==> src/rtl/dmem_arbiter_if.sv <==
// +-----------------------------------------------------------------------------+
// | Interface   : dmem_arbiter_if                                               |
// | Description : Request/ack bundle for one requester of the data-memory       |
// |               arbiter.                                                      |
// |   req    master->slave  request, held until ack                             |
// |   wr     master->slave  1 = write, 0 = read                                 |
// |   addr   master->slave  access address (AW bits)                            |
// |   wdata  master->slave  write data (DW bits)                                |
// |   ack    slave->master  one-cycle completion pulse                          |
// |   rdata  slave->master  read data, valid while ack=1                        |
// | Revision    : 1.0 - initial release                                         |
// +-----------------------------------------------------------------------------+
`default_nettype none
`timescale 1ns/1ps

interface dmem_arbiter_if #(
   parameter int AW = 32,
   parameter int DW = 32
);
   logic          req;
   logic          wr;
   logic [AW-1:0] addr;
   logic [DW-1:0] wdata;
   logic          ack;
   logic [DW-1:0] rdata;

   // The requester drives the request fields and receives the completion.
   modport master (
      output req, wr, addr, wdata,
      input  ack, rdata
   );

   // The arbiter samples the request fields and returns the completion.
   modport slave (
      input  req, wr, addr, wdata,
      output ack, rdata
   );
endinterface

`default_nettype wire

==> src/rtl/dmem_arbiter.sv <==
// +-----------------------------------------------------------------------------+
// | Module      : dmem_arbiter                                                  |
// | Description : Shares a single-port data memory between the CPU (port0) and  |
// |               a DMA/UART buffer engine (port1). Each access is a            |
// |               multi-cycle transaction: IDLE grants, BUSY drives the memory  |
// |               strobes for MEM_LAT cycles from latched request fields, DONE  |
// |               pulses the winner's ack with the captured read data.          |
// | Ports       : clk        system clock, rising edge                          |
// |               reset      asynchronous active-high reset                     |
// |               port0      CPU requester (slave side of dmem_arbiter_if)      |
// |               port1      DMA requester (slave side of dmem_arbiter_if)      |
// |               mem_rd     memory read strobe                                 |
// |               mem_wr     memory write strobe                                |
// |               mem_addr   memory address                                     |
// |               mem_wdata  memory write data                                  |
// |               mem_rdata  memory read data                                   |
// |               busy       high while a transaction is in BUSY or DONE        |
// |               owner      requester currently granted (valid when busy=1)    |
// | Options     : define DMEM_ARB_CPU_PRIO_EN for fixed CPU priority on ties;   |
// |               default build arbitrates ties round-robin.                    |
// | Revision    : 1.0 - initial release                                         |
// +-----------------------------------------------------------------------------+
`default_nettype none
`timescale 1ns/1ps

module dmem_arbiter #(
   parameter int AW      = 32,
   parameter int DW      = 32,
   parameter int MEM_LAT = 2     // memory cycles per access, 1..15
) (
   input  wire            clk,
   input  wire            reset,
   dmem_arbiter_if.slave  port0,
   dmem_arbiter_if.slave  port1,
   output logic           mem_rd,
   output logic           mem_wr,
   output logic [AW-1:0]  mem_addr,
   output logic [DW-1:0]  mem_wdata,
   input  wire  [DW-1:0]  mem_rdata,
   output logic           busy,
   output logic           owner
);

   typedef enum logic [1:0] {
      IDLE = 2'd0,
      BUSY = 2'd1,
      DONE = 2'd2
   } state_t;

   localparam logic [3:0] LAT_M1 = 4'(MEM_LAT - 1);

   state_t        state;
   logic [3:0]    cnt;
   logic          last;
   logic          sel;
   logic          wr_l;
   logic [AW-1:0] addr_l;
   logic [DW-1:0] wdata_l;
   logic [DW-1:0] rdata_l;
   logic          ack0;
   logic          ack1;
   logic [DW-1:0] hold0;     // rdata0 value between completions
   logic [DW-1:0] hold1;     // rdata1 value between completions

   // Arbitration decision, only acted upon in IDLE.
   logic          any_req;
   logic          win;
   logic          win_wr;
   logic [AW-1:0] win_addr;
   logic [DW-1:0] win_wdata;

   always_comb begin
      any_req = port0.req | port1.req;
`ifdef DMEM_ARB_CPU_PRIO_EN
      // CPU wins whenever it is requesting; last is tracked but not consulted.
      win = ~port0.req;
`else
      // On a tie the requester that did not win last time goes next.
      win = (port0.req & port1.req) ? ~last : port1.req;
`endif
      win_wr    = win ? port1.wr    : port0.wr;
      win_addr  = win ? port1.addr  : port0.addr;
      win_wdata = win ? port1.wdata : port0.wdata;
   end

   always_ff @(posedge clk or posedge reset) begin
      if (reset) begin
         state   <= IDLE;
         cnt     <= 4'd0;
         last    <= 1'b1;      // makes requester 0 the first tie winner
         sel     <= 1'b0;
         wr_l    <= 1'b0;
         addr_l  <= '0;
         wdata_l <= '0;
         rdata_l <= '0;
         ack0    <= 1'b0;
         ack1    <= 1'b0;
         hold0   <= '0;
         hold1   <= '0;
         mem_rd  <= 1'b0;
         mem_wr  <= 1'b0;
      end else begin
         ack0 <= 1'b0;
         ack1 <= 1'b0;
         case (state)
            IDLE: begin
               if (any_req) begin
                  sel     <= win;
                  last    <= win;
                  wr_l    <= win_wr;
                  addr_l  <= win_addr;
                  wdata_l <= win_wdata;
                  cnt     <= LAT_M1;
                  mem_rd  <= ~win_wr;
                  mem_wr  <= win_wr;
                  state   <= BUSY;
               end
            end
            BUSY: begin
               if (cnt == 4'd0) begin
                  // Last memory cycle: capture data (ignored for writes),
                  // drop the strobes and raise the owner's ack.
                  rdata_l <= mem_rdata;
                  mem_rd  <= 1'b0;
                  mem_wr  <= 1'b0;
                  ack0    <= ~sel;
                  ack1    <= sel;
                  state   <= DONE;
               end else begin
                  cnt <= cnt - 4'd1;
               end
            end
            DONE: begin
               // Keep the completed read data visible on the owner's rdata.
               if (sel) begin
                  hold1 <= rdata_l;
               end else begin
                  hold0 <= rdata_l;
               end
               state <= IDLE;
            end
            default: begin
               state <= IDLE;
            end
         endcase
      end
   end

   assign mem_addr    = addr_l;
   assign mem_wdata   = wdata_l;
   assign busy        = (state != IDLE);
   assign owner       = sel;

   assign port0.ack   = ack0;
   assign port1.ack   = ack1;
   assign port0.rdata = ack0 ? rdata_l : hold0;
   assign port1.rdata = ack1 ? rdata_l : hold1;

endmodule

`default_nettype wire
==> src/flat_wrapper.sv <==
// flat-port wrapper written by rule: the top's interface ports become plain ports
module dmem_arbiter_flat 
#(
   parameter int AW      = 32,
   parameter int DW      = 32,
   parameter int MEM_LAT = 2                                       
)
  (clk, reset, mem_rd, mem_wr, mem_addr, mem_wdata, mem_rdata, busy, owner, port0_req, port0_wr, port0_addr, port0_wdata, port0_ack, port0_rdata, port1_req, port1_wr, port1_addr, port1_wdata, port1_ack, port1_rdata);
  dmem_arbiter_if #(.AW(AW), .DW(DW)) port0_i ();
  dmem_arbiter_if #(.AW(AW), .DW(DW)) port1_i ();
  input  wire clk;
  input  wire reset;
  output logic mem_rd;
  output logic mem_wr;
  output logic [AW-1:0] mem_addr;
  output logic [DW-1:0] mem_wdata;
  input  wire  [DW-1:0] mem_rdata;
  output logic busy;
  output logic owner;
  input wire logic [$bits(port0_i.req)-1:0] port0_req;
  input wire logic [$bits(port0_i.wr)-1:0] port0_wr;
  input wire logic [$bits(port0_i.addr)-1:0] port0_addr;
  input wire logic [$bits(port0_i.wdata)-1:0] port0_wdata;
  output wire logic [$bits(port0_i.ack)-1:0] port0_ack;
  output wire logic [$bits(port0_i.rdata)-1:0] port0_rdata;
  input wire logic [$bits(port1_i.req)-1:0] port1_req;
  input wire logic [$bits(port1_i.wr)-1:0] port1_wr;
  input wire logic [$bits(port1_i.addr)-1:0] port1_addr;
  input wire logic [$bits(port1_i.wdata)-1:0] port1_wdata;
  output wire logic [$bits(port1_i.ack)-1:0] port1_ack;
  output wire logic [$bits(port1_i.rdata)-1:0] port1_rdata;
  assign port0_i.req = port0_req;
  assign port0_i.wr = port0_wr;
  assign port0_i.addr = port0_addr;
  assign port0_i.wdata = port0_wdata;
  assign port0_ack = port0_i.ack;
  assign port0_rdata = port0_i.rdata;
  assign port1_i.req = port1_req;
  assign port1_i.wr = port1_wr;
  assign port1_i.addr = port1_addr;
  assign port1_i.wdata = port1_wdata;
  assign port1_ack = port1_i.ack;
  assign port1_rdata = port1_i.rdata;
  dmem_arbiter #(.AW(AW), .DW(DW), .MEM_LAT(MEM_LAT)) u_core (.clk(clk), .reset(reset), .port0(port0_i), .port1(port1_i), .mem_rd(mem_rd), .mem_wr(mem_wr), .mem_addr(mem_addr), .mem_wdata(mem_wdata), .mem_rdata(mem_rdata), .busy(busy), .owner(owner));
endmodule
==> config.mk <==
export PLATFORM = ihp-sg13g2
export DESIGN_NAME = dmem_arbiter_flat
export DESIGN_NICKNAME = d
export VERILOG_FILES = /design/src/rtl/dmem_arbiter_if.sv /design/src/rtl/dmem_arbiter.sv /design/src/flat_wrapper.sv
export SDC_FILE = /design/constraint.sdc
export NUM_CORES = 1
export LEC_CHECK = 0
export ABC_AREA = 1
export BUFFER_PORTS_ARGS = -buffer_cell sg13g2_buf_2
export CORE_ASPECT_RATIO = 0.8
export CORE_MARGIN = 25
export CORE_UTILIZATION = 50
export CTS_CLUSTER_SIZE = 8
export DETAILED_ROUTE_END_ITERATION = 10
export HOLD_SLACK_MARGIN = 0.08
export PLACE_DENSITY_LB_ADDON = 0.05
export SLEW_MARGIN = 20
export SYNTH_ARGS = -nofsm -noshare
export SYNTH_HDL_FRONTEND = slang
export SYNTH_SLANG_ARGS = --single-unit
==> constraint.sdc <==
create_clock -name clk -period 4.2 [get_ports clk]
set_clock_uncertainty 0.15 [all_clocks]
set_input_delay 0.63 -clock clk [delete_from_list [all_inputs] [get_ports clk]]
set_output_delay 0.63 -clock clk [all_outputs]
set_load 0.01 [all_outputs]
==> results of run 1 <==
final cells by class:
class / count / area [um2]
Timing Repair Buffer: 408 / 3504
Inverter: 45 / 252.2
Clock buffer: 49 / 1504
Sequential cell: 172 / 8426
Multi-Input combinational cell: 625 / 4997
Fill cell: 1427 / 8990
Clock inverter: 12 / 65.32
how the worst max path moves through the flow:
stage          cells past startpoint             endpoint  slack (ns)        startpoint
6_report                           7      port0_rdata[26]        1.81  u_core.port0.ack
5_1_grt                            7      port0_rdata[26]        1.63  u_core.port0.ack
4_1_cts                            7      port0_rdata[26]        1.76  u_core.port0.ack
3_5_place_dp                      10  u_core.mem_addr[26]        2.12         port0_req
3_3_place_gp                       6  u_core.mem_addr[23]        2.12             reset
2_1_floorplan                      1        u_core.cnt[0]        0.29             reset
layer usage:
metal	global-route usage, %	part of all wire (%)	vias to the layer above
Metal5	0	0.048	-
Metal4	0.1199	1.9	4
Metal3	16.52	47	102
Metal2	22.69	51	3270
Metal1	-	-	3851
registers in the layout, indices dropped and copies added (netlist names):
| register | count |
|---|---|
| u_core.port1.ack | 1 |
| u_core.state | 2 |
| u_core.cnt | 4 |
| u_core.hold0 | 32 |
| u_core.rdata_l | 32 |
| u_core.port0.ack | 1 |
| u_core.owner | 1 |
| u_core.mem_addr | 32 |
| u_core.last | 1 |
| u_core.mem_wr | 1 |
| u_core.mem_wdata | 32 |
| u_core.hold1 | 32 |
| u_core.mem_rd | 1 |
power breakdown:
part           switching (uW)  internal, uW
Clock                     529          1140
Combinational            1290           867
Sequential                242          3300
critical path, stage by stage (launching register included):
cell and delay, ns:
dfrbpq_1 0.25, buf_1 0.19, buf_1 0.18, buf_1 0.20, buf_1 0.18, nor2_1 0.07
a21oi_1 0.07, buf_2 0.10
through the flow:
step | cells | power [uW] | hold slack, ns | setup WS (ns)
6_report | 1311 | 7363 | 0.1367 | 1.806
5_1_grt | 1311 | 7781 | 0.1521 | 1.632
4_1_cts | 1311 | 7414 | 0.1399 | 1.756
3_5_place_dp | 1250 | 5734 | 0.1308 | 2.122
3_3_place_gp | 1250 | 5702 | 0.1274 | 2.116
2_1_floorplan | 900 | 4764 | 0.1180 | 0.2889
logic make-up (layout without fill, tap and decap cells):
logic type	count (synthesis)	count (layout)	synth area share, %
flip-flops	172	172	59.09
buffers and inverters	103	514	5.866
AO/OA/AOI/OAI	166	166	10.59
AND/OR/NAND/NOR	458	458	24.35
XOR/XNOR	1	1	0.1018
layout by cell type (no fill, tap or decap):
cell	count
o21ai_1	66
nor3_1	1
buf_2	299
inv_2	1
nand2_1	276
nand4_1	1
dfrbpq_1	172
nor2_1	104
buf_1	109
a21oi_1	99
nor2b_1	1
buf_16	16
xor2_1	1
inv_4	1
a21o_1	1
nand3_1	72
buf_8	33
inv_1	55
nor2_2	3
==> flow_summary.json, run 1 <==
{
  "drv_cap": 0,
  "min_period_over_period_pct": 57.00,
  "first_pass_iters": 5,
  "post_cts_resized": 0,
  "hpwl_um": 29130,
  "reg2reg_to": "u_core.mem_wdata[31]",
  "tns_ns": 0,
  "cts_tree": "done",
  "grt_pass1_wl_um": 52830,
  "crit_type": "flop to output pin",
  "synth_top_area_share_pct": 59.09,
  "critPathLaunchType": "flop",
  "drv_slew": 0,
  "dr_total_vias": 7227,
  "drive_above_1_share_pct": 26.93,
  "cp_max_fo": 8,
  "dpl_cell_area_um2": 17180,
  "cts_num_sinks": 172,
  "synth_fp_nets": 1066,
  "numCtsBuffers": 49,
  "root_buffer": "buf_8",
  "fmax_mhz": 417.7,
  "ys_types": 19,
  "rsz0062_at_grt": "false",
  "synthFlopType": "dfrbpq_1",
  "violations": "max-fanout violations",
  "cts_setup_buffers": 0,
  "synth.area.top_cells": "dfrbpq_1, nand2_1, a21oi_1",
  "yosysMostFrequentCell": "nand2_1",
  "syn_inst": 900,
  "wl_metal2_um": 18260,
  "metal4_length_um": 659,
  "rrSetupSlack_ns": 2.57,
  "yosys_register_bits": 172,
  "cts_hold_buf": 0,
  "routedWlPerCell_um": 27.17,
  "htree_num_levels": 5,
  "power_leakage_uw": 0.6870,
  "grt_max_degree": 17,
  "grt_pass1_vias": 7508,
  "drv_fanout": 1,
  "netlist.top_cell.by_area": "dfrbpq_1",
  "diodes": 0,
  "detail-route-antenna-nets": 0,
  "grt_antenna_before_repair": 0,
  "synth.avg_cell_area_um2": 15.84,
  "fin_nets": 1467,
  "initialDrtViolationCount": 329,
  "syn_area_um2": 14260,
  "clk_pin_slew_worst_paths_ns": 0.03,
  "layout_min_cycle_time_ns": 2.394,
  "grt.total_usage_pct": 9.654,
  "die_area_um2": 48010,
  "yosysSeqAreaShare_pct": 59.09,
  "power.density_nw_per_um2": 392.7,
  "gr-total-overflow": 0,
  "slew_headroom_pct": 89.95,
  "irDropWorstVdd_mv": 7.119,
  "rows": 39,
  "die_w_um": 238.8,
  "setup_viol": 0,
  "drt-total-wl_um": 35620,
  "worstMarginPinSlew_ns": 0.2521,
  "min-delay-start": "u_core.hold1[22]",
  "final_core_util_pct": 67.59,
  "holdPathStages": 2,
  "worstHoldPathType": "flop to flop",
  "die_h_um": 201.0,
  "hold_violations": 0,
  "synthToLayoutAreaGrowth_pct": 31.48,
  "wl_metal3_um": 16680,
  "num_io_pins": 300,
  "place_congestion": 0.6072,
  "core_area_um2": 27740,
  "taps": 0,
  "clk_latency_ns": 0.37,
  "finalInstanceArea_um2": 18750,
  "endpoint_kind": "output pin",
  "port_buffers": 299,
  "vias_per_cell": 5.513,
  "holdPathEnd": "u_core.hold1[22]",
  "clock_path_buffers": 3,
  "critical_path_arrival_ns": 1.61,
  "r2r_cells": 11,
  "r2r_start": "u_core.state[0]",
  "synth_common_cells": "nand2_1, dfrbpq_1, nor2_1",
  "drcViolationCount": 0,
  "crit_required_ns": 3.42,
  "start_util_pct": 51.41,
  "outcome": "finished, violations left",
  "synth_warnings": 1
}
Note: power is estimated with default switching activity, not from simulation.
==> inputs of run 2 (changes only) <==
Settings changed: CORE_UTILIZATION 50 to 46.
Clock period 4.2 ns to 2.19 ns, I/O delays scaled along.
==> run 2 against run 1 <==
Effect of this change:
- the run still ends with max-fanout violations unresolved
- sequential share of layout area down 5.8 points
- critical path depth down 1
- combinational power up 150%
- wire length up 15%
- worst setup slack worse by 1.6 ns
- cell area up 15%
- via count up 11%
- first-iteration DRC count up 43%
==> flow_summary.json, run 2 (synthesized netlist as in run 1, its figures left out) <==
{
  "routedWlPerCell_um": 27.46,
  "min_period_over_period_pct": 88.82,
  "reg2reg_to": "u_core.mem_addr[8]",
  "holdWs_ns": 0.09790,
  "rows": 41,
  "vias_per_cell": 5.421,
  "endpoint_kind": "output pin",
  "post_cts_resized": 0,
  "cts_tree": "done",
  "critPathLaunchType": "flop",
  "core_area_um2": 30430,
  "gr-total-overflow": 0,
  "r2r_cells": 10,
  "crit_path_max_incr_delay_ns": 0.27,
  "finalInstanceArea_um2": 21550,
  "grt_pass1_vias": 8344,
  "clock_path_buffers": 3,
  "grt_antenna_before_repair": 0,
  "layout_min_cycle_time_ns": 1.945,
  "rsz0062_at_grt": "false",
  "dpl_cell_area_um2": 17320,
  "power.density_nw_per_um2": 712.5,
  "r2r_start": "u_core.state[1]",
  "place_congestion": 0.6174,
  "grt_max_degree": 17,
  "setup_viol": 0,
  "final_common_cell": "buf_2",
  "irDropWorstVdd_mv": 17.36,
  "clk_latency_ns": 0.37,
  "drcViolationCount": 0,
  "taps": 0,
  "critical_path_arrival_ns": 1.47,
  "worstMarginPinSlew_ns": 0.3084,
  "tns_ns": 0,
  "port_buffers": 299,
  "drv_cap": 0,
  "outcome": "finished, violations left",
  "rrSetupSlack_ns": 0.33,
  "crit_start": "u_core.port1.ack",
  "dr_total_vias": 8055,
  "clk_pin_slew_worst_paths_ns": 0.03,
  "die_w_um": 246.8,
  "initialDrtViolationCount": 470,
  "first_pass_iters": 5,
  "crit_type": "flop to output pin",
  "worstHoldPathType": "input port to asynchronous set/reset pin",
  "htree_num_levels": 5,
  "crit_required_ns": 1.71,
  "hold_violations": 0,
  "drt-total-wl_um": 40810,
  "root_buffer": "buf_8",
  "cp_max_fo": 8,
  "die_h_um": 207.5,
  "numCtsBuffers": 49,
  "drv_slew": 0,
  "drive_above_1_share_pct": 24.56,
  "hpwl_um": 29730,
  "path_cells": "buf_1, buf_2, buf_1, nor2_1, a21oi_1, buf_2",
  "num_io_pins": 300,
  "synthToLayoutAreaGrowth_pct": 51.11,
  "grt_pass1_wl_um": 60650,
  "fmax_mhz": 514.1,
  "power_leakage_uw": 0.7521,
  "layout_common_cells": "buf_2, nand2_1, dfrbpq_1",
  "detail-route-antenna-nets": 0,
  "slowest_stage": "dfrbpq_1",
  "violations": "max-fanout violations",
  "slew_headroom_pct": 87.70,
  "fin_nets": 1642,
  "grt.total_usage_pct": 10.38,
  "start_util_pct": 46.87,
  "die_area_um2": 51210,
  "cts_num_sinks": 172,
  "drv_fanout": 1,
  "diodes": 0
}
run 2: cell types whose count changed in the layout (fill, tap and decap cells not counted), sizes merged:
cell         before  now
dlygate4sd3       0  163
buf             457  469
run 2: through the flow:
stage	std cells	total power [uW]	setup slack (ns)	utilization [%]
after floorplan	900	9106	0.01582	-
after global placement	1262	11000	0.6390	56.91
after detailed placement	1262	11070	0.5914	56.91
after CTS	1486	15310	0.2366	70.82
after global routing	1486	16170	0.08827	70.82
final	1486	15350	0.2448	70.82
run 2: power by group:
| part | total, uW | switching (uW) | internal (uW) |
|---|---|---|---|
| Clock | 3230 | 1040 | 2180 |
| Combinational | 5350 | 2720 | 2630 |
| Sequential | 6780 | 455 | 6330 |
run 2: critical path, delay by kind of cell (launching register included):
kind                   cells  cell delay, ns
flip-flops                 1            0.27
buffers and inverters      4            0.66
AND/OR/NAND/NOR            1            0.08
AO/OA/AOI/OAI              1            0.09
run 2: layout make-up:
cell class                 count  area, um2
clock buffer                  49       1504
multi-input combinational    625       4997
timing repair buffer         583       6301
sequential                   172       8426
inverter                      45      254.0
fill                        1386       8878
clock inverter                12      65.32
run 2: how the worst max path moves through the flow:
stage	to	slack, ns	cells after the start
6_report	port1_rdata[23]	0.24	6
3_3_place_gp	u_core.mem_addr[21]	0.64	9
3_5_place_dp	u_core.mem_addr[8]	0.59	9
2_1_floorplan	u_core.cnt[0]	0.02	1
4_1_cts	port1_rdata[26]	0.24	6
5_1_grt	port1_rdata[24]	0.09	6
run 2: repair_timing:
action                     in CTS  in global routing
hold endpoints to repair       98                  0
setup buffers                   0                  0
setup endpoints to repair       0                  0
hold buffers                  163                  0
run 2: layer usage:
metal / wire (um) / vias to the layer above / GRT usage [%] / share of wire [%]
Metal3: 18020 / 153 / 16.36 / 44
Metal4: 825 / 4 / 0.1891 / 2.0
Metal1: - / 4200 / - / -
Metal5: 14 / - / 0 / 0.034
Metal2: 21950 / 3698 / 26.11 / 54
==> inputs of run 3 (changes only) <==
Settings changed: CORE_UTILIZATION 46 to 50.
Clock period 2.19 ns to 2 ns, I/O delays scaled along.
==> run 3 against run 2 <==
Effect of this change:
- the run still ends with max-fanout violations unresolved
- global-route usage grew 0.81 points
- wire length increased by 0.84%
- worst setup slack worse by 0.11 ns
- worst hold slack improved by 0.039 ns
- register-to-register slack lost 0.19 ns
- combinational power rose by 9.5%
- sequential cell count is the same
- die area down 6.3%
==> flow_summary.json, run 3 (synthesized netlist as in run 1, its figures left out) <==
{
  "dr_total_vias": 8168,
  "final_core_util_pct": 77.48,
  "layout_min_cycle_time_ns": 1.862,
  "crit_type": "flop to flop",
  "min_period_over_period_pct": 93.08,
  "num_io_pins": 300,
  "cts_setup_buffers": 0,
  "cts_tree": "done",
  "holdPathEnd": "u_core.hold1[2]",
  "grt_max_degree": 17,
  "holdPathStages": 2,
  "hpwl_um": 29810,
  "dpl.cell_count": 1256,
  "drt-total-wl_um": 41150,
  "final_cells": 1480,
  "drive_above_1_share_pct": 24.73,
  "r2r_cells": 10,
  "fmax_mhz": 537.2,
  "die_w_um": 238.8,
  "hold_violations": 0,
  "setup_viol": 0,
  "fin_nets": 1636,
  "grt_pass1_wl_um": 61500,
  "rows": 39,
  "combPwrFrac_pct": 34.8,
  "clk_pin_slew_worst_paths_ns": 0.03,
  "outcome": "finished, violations left",
  "initialDrtViolationCount": 531,
  "power.density_nw_per_um2": 784.3,
  "final_common_cell": "buf_2",
  "gr-total-overflow": 0,
  "root_buffer": "buf_8",
  "numCtsBuffers": 49,
  "rrSetupSlack_ns": 0.14,
  "reg2reg_to": "u_core.mem_addr[4]",
  "top_usage_layer": "Metal2",
  "switching_power_uw": 4665,
  "endpoint_kind": "flop",
  "power_leakage_uw": 0.5973,
  "htree_num_levels": 5,
  "clockPowerShare_pct": 20.9,
  "place_congestion": 0.5989,
  "drv_slew": 0,
  "irDropWorstVdd_mv": 15.89,
  "synthToLayoutAreaGrowth_pct": 50.72,
  "drv_fanout": 1,
  "seq_power_share_pct": 44.3,
  "worstHoldPathType": "flop to flop",
  "clk_latency_ns": 0.37,
  "cts_hold_buf": 163,
  "first_pass_iters": 4,
  "intPower_uw": 12190,
  "drcViolationCount": 0,
  "taps": 0,
  "drv_cap": 0,
  "die_area_um2": 48010,
  "core_area_um2": 27740,
  "swShare_pct": 27.67,
  "detail-route-antenna-nets": 0,
  "slew_headroom_pct": 89.42,
  "crit_required_ns": 2.10,
  "critPathLaunchType": "flop",
  "r2r_start": "u_core.state[0]",
  "worstMarginPinSlew_ns": 0.2654,
  "grt_pass1_vias": 8397,
  "port_buffers": 299,
  "cp_max_fo": 8,
  "rsz0062_at_grt": "false",
  "start_util_pct": 51.41,
  "min-delay-start": "u_core.hold1[2]",
  "grt_use_metal3_pct": 17.40,
  "layout_common_cells": "buf_2, nand2_1, dfrbpq_1",
  "holdWs_ns": 0.1374,
  "violations": "max-fanout violations",
  "grt_antenna_before_repair": 0,
  "post_cts_resized": 0,
  "clock_path_buffers": 3,
  "tns_ns": 0,
  "diodes": 0,
  "routedWlPerCell_um": 27.80,
  "critical_path_arrival_ns": 1.96,
  "grt.total_usage_pct": 11.18,
  "cts_num_sinks": 172,
  "grtUsagemetal2_pct": 28.15,
  "die_h_um": 201.0,
  "vias_per_cell": 5.519,
  "use_metal4_pct": 0.5349
}
## run 3: changes by cell type in the layout (fill, tap and decap cells not counted)
cell   previous run  this run
buf_4             0         2
inv_4             1         2
buf_2           308       309
inv_2             2         1
buf_8            35        33
buf_1           110       103
## run 3: area by class of cell
cell class                 instances  area [um2]
inverter                          45       257.6
timing repair buffer             577        6242
multi-input combinational        625        4997
sequential                       172        8426
clock buffer                      49        1504
clock inverter                    12       65.32
fill                            1129        6247
## run 3: power groups by stage
stage,logic (uW),clock network (uW),registers [uW]
2_1_floorplan,2500,0,7460
3_3_place_gp,4570,0,7460
3_5_place_dp,4660,0,7460
4_1_cts,5780,3530,7450
5_1_grt,6470,3700,7570
6_report,5860,3530,7460
## run 3: critical path, cell delays in order (launching register included)
cell           delay, ns
dfrbpq_1            0.21
nor2_2              0.07
inv_2               0.06
nor2_2              0.12
inv_4               0.06
buf_1               0.14
buf_1               0.16
buf_1               0.17
nand2_1             0.07
nand3_1             0.12
dlygate4sd3_1       0.42
## run 3: worst max path at each step
stage / start / endpoint / slack [ns] / cells past startpoint
5_1_grt: u_core.state[0] / u_core.mem_addr[4] / 0.04 / 10
4_1_cts: u_core.port1.ack / port1_rdata[0] / 0.22 / 5
3_3_place_gp: port0_req / u_core.mem_addr[3] / 0.53 / 9
6_report: u_core.state[0] / u_core.mem_addr[4] / 0.14 / 10
3_5_place_dp: port0_req / u_core.mem_addr[8] / 0.48 / 9
2_1_floorplan: reset / u_core.cnt[0] / 0.59 / 1
## run 3: per-stage QoR
step	cell area (um2)	power [uW]	worst slack, ns
5_1_grt	21490	17740	0.04214
4_1_cts	21490	16760	0.2183
3_5_place_dp	17260	12120	0.4823
3_3_place_gp	17260	12030	0.5308
2_1_floorplan	14260	9957	0.5897
6_report	21490	16860	0.1385
## run 3: layer usage
layer | up-vias | wire length (um)
Metal1 | 4189 | -
Metal2 | 3787 | 21700
Metal3 | 190 | 17880
Metal4 | 2 | 1548
Metal5 | - | 15
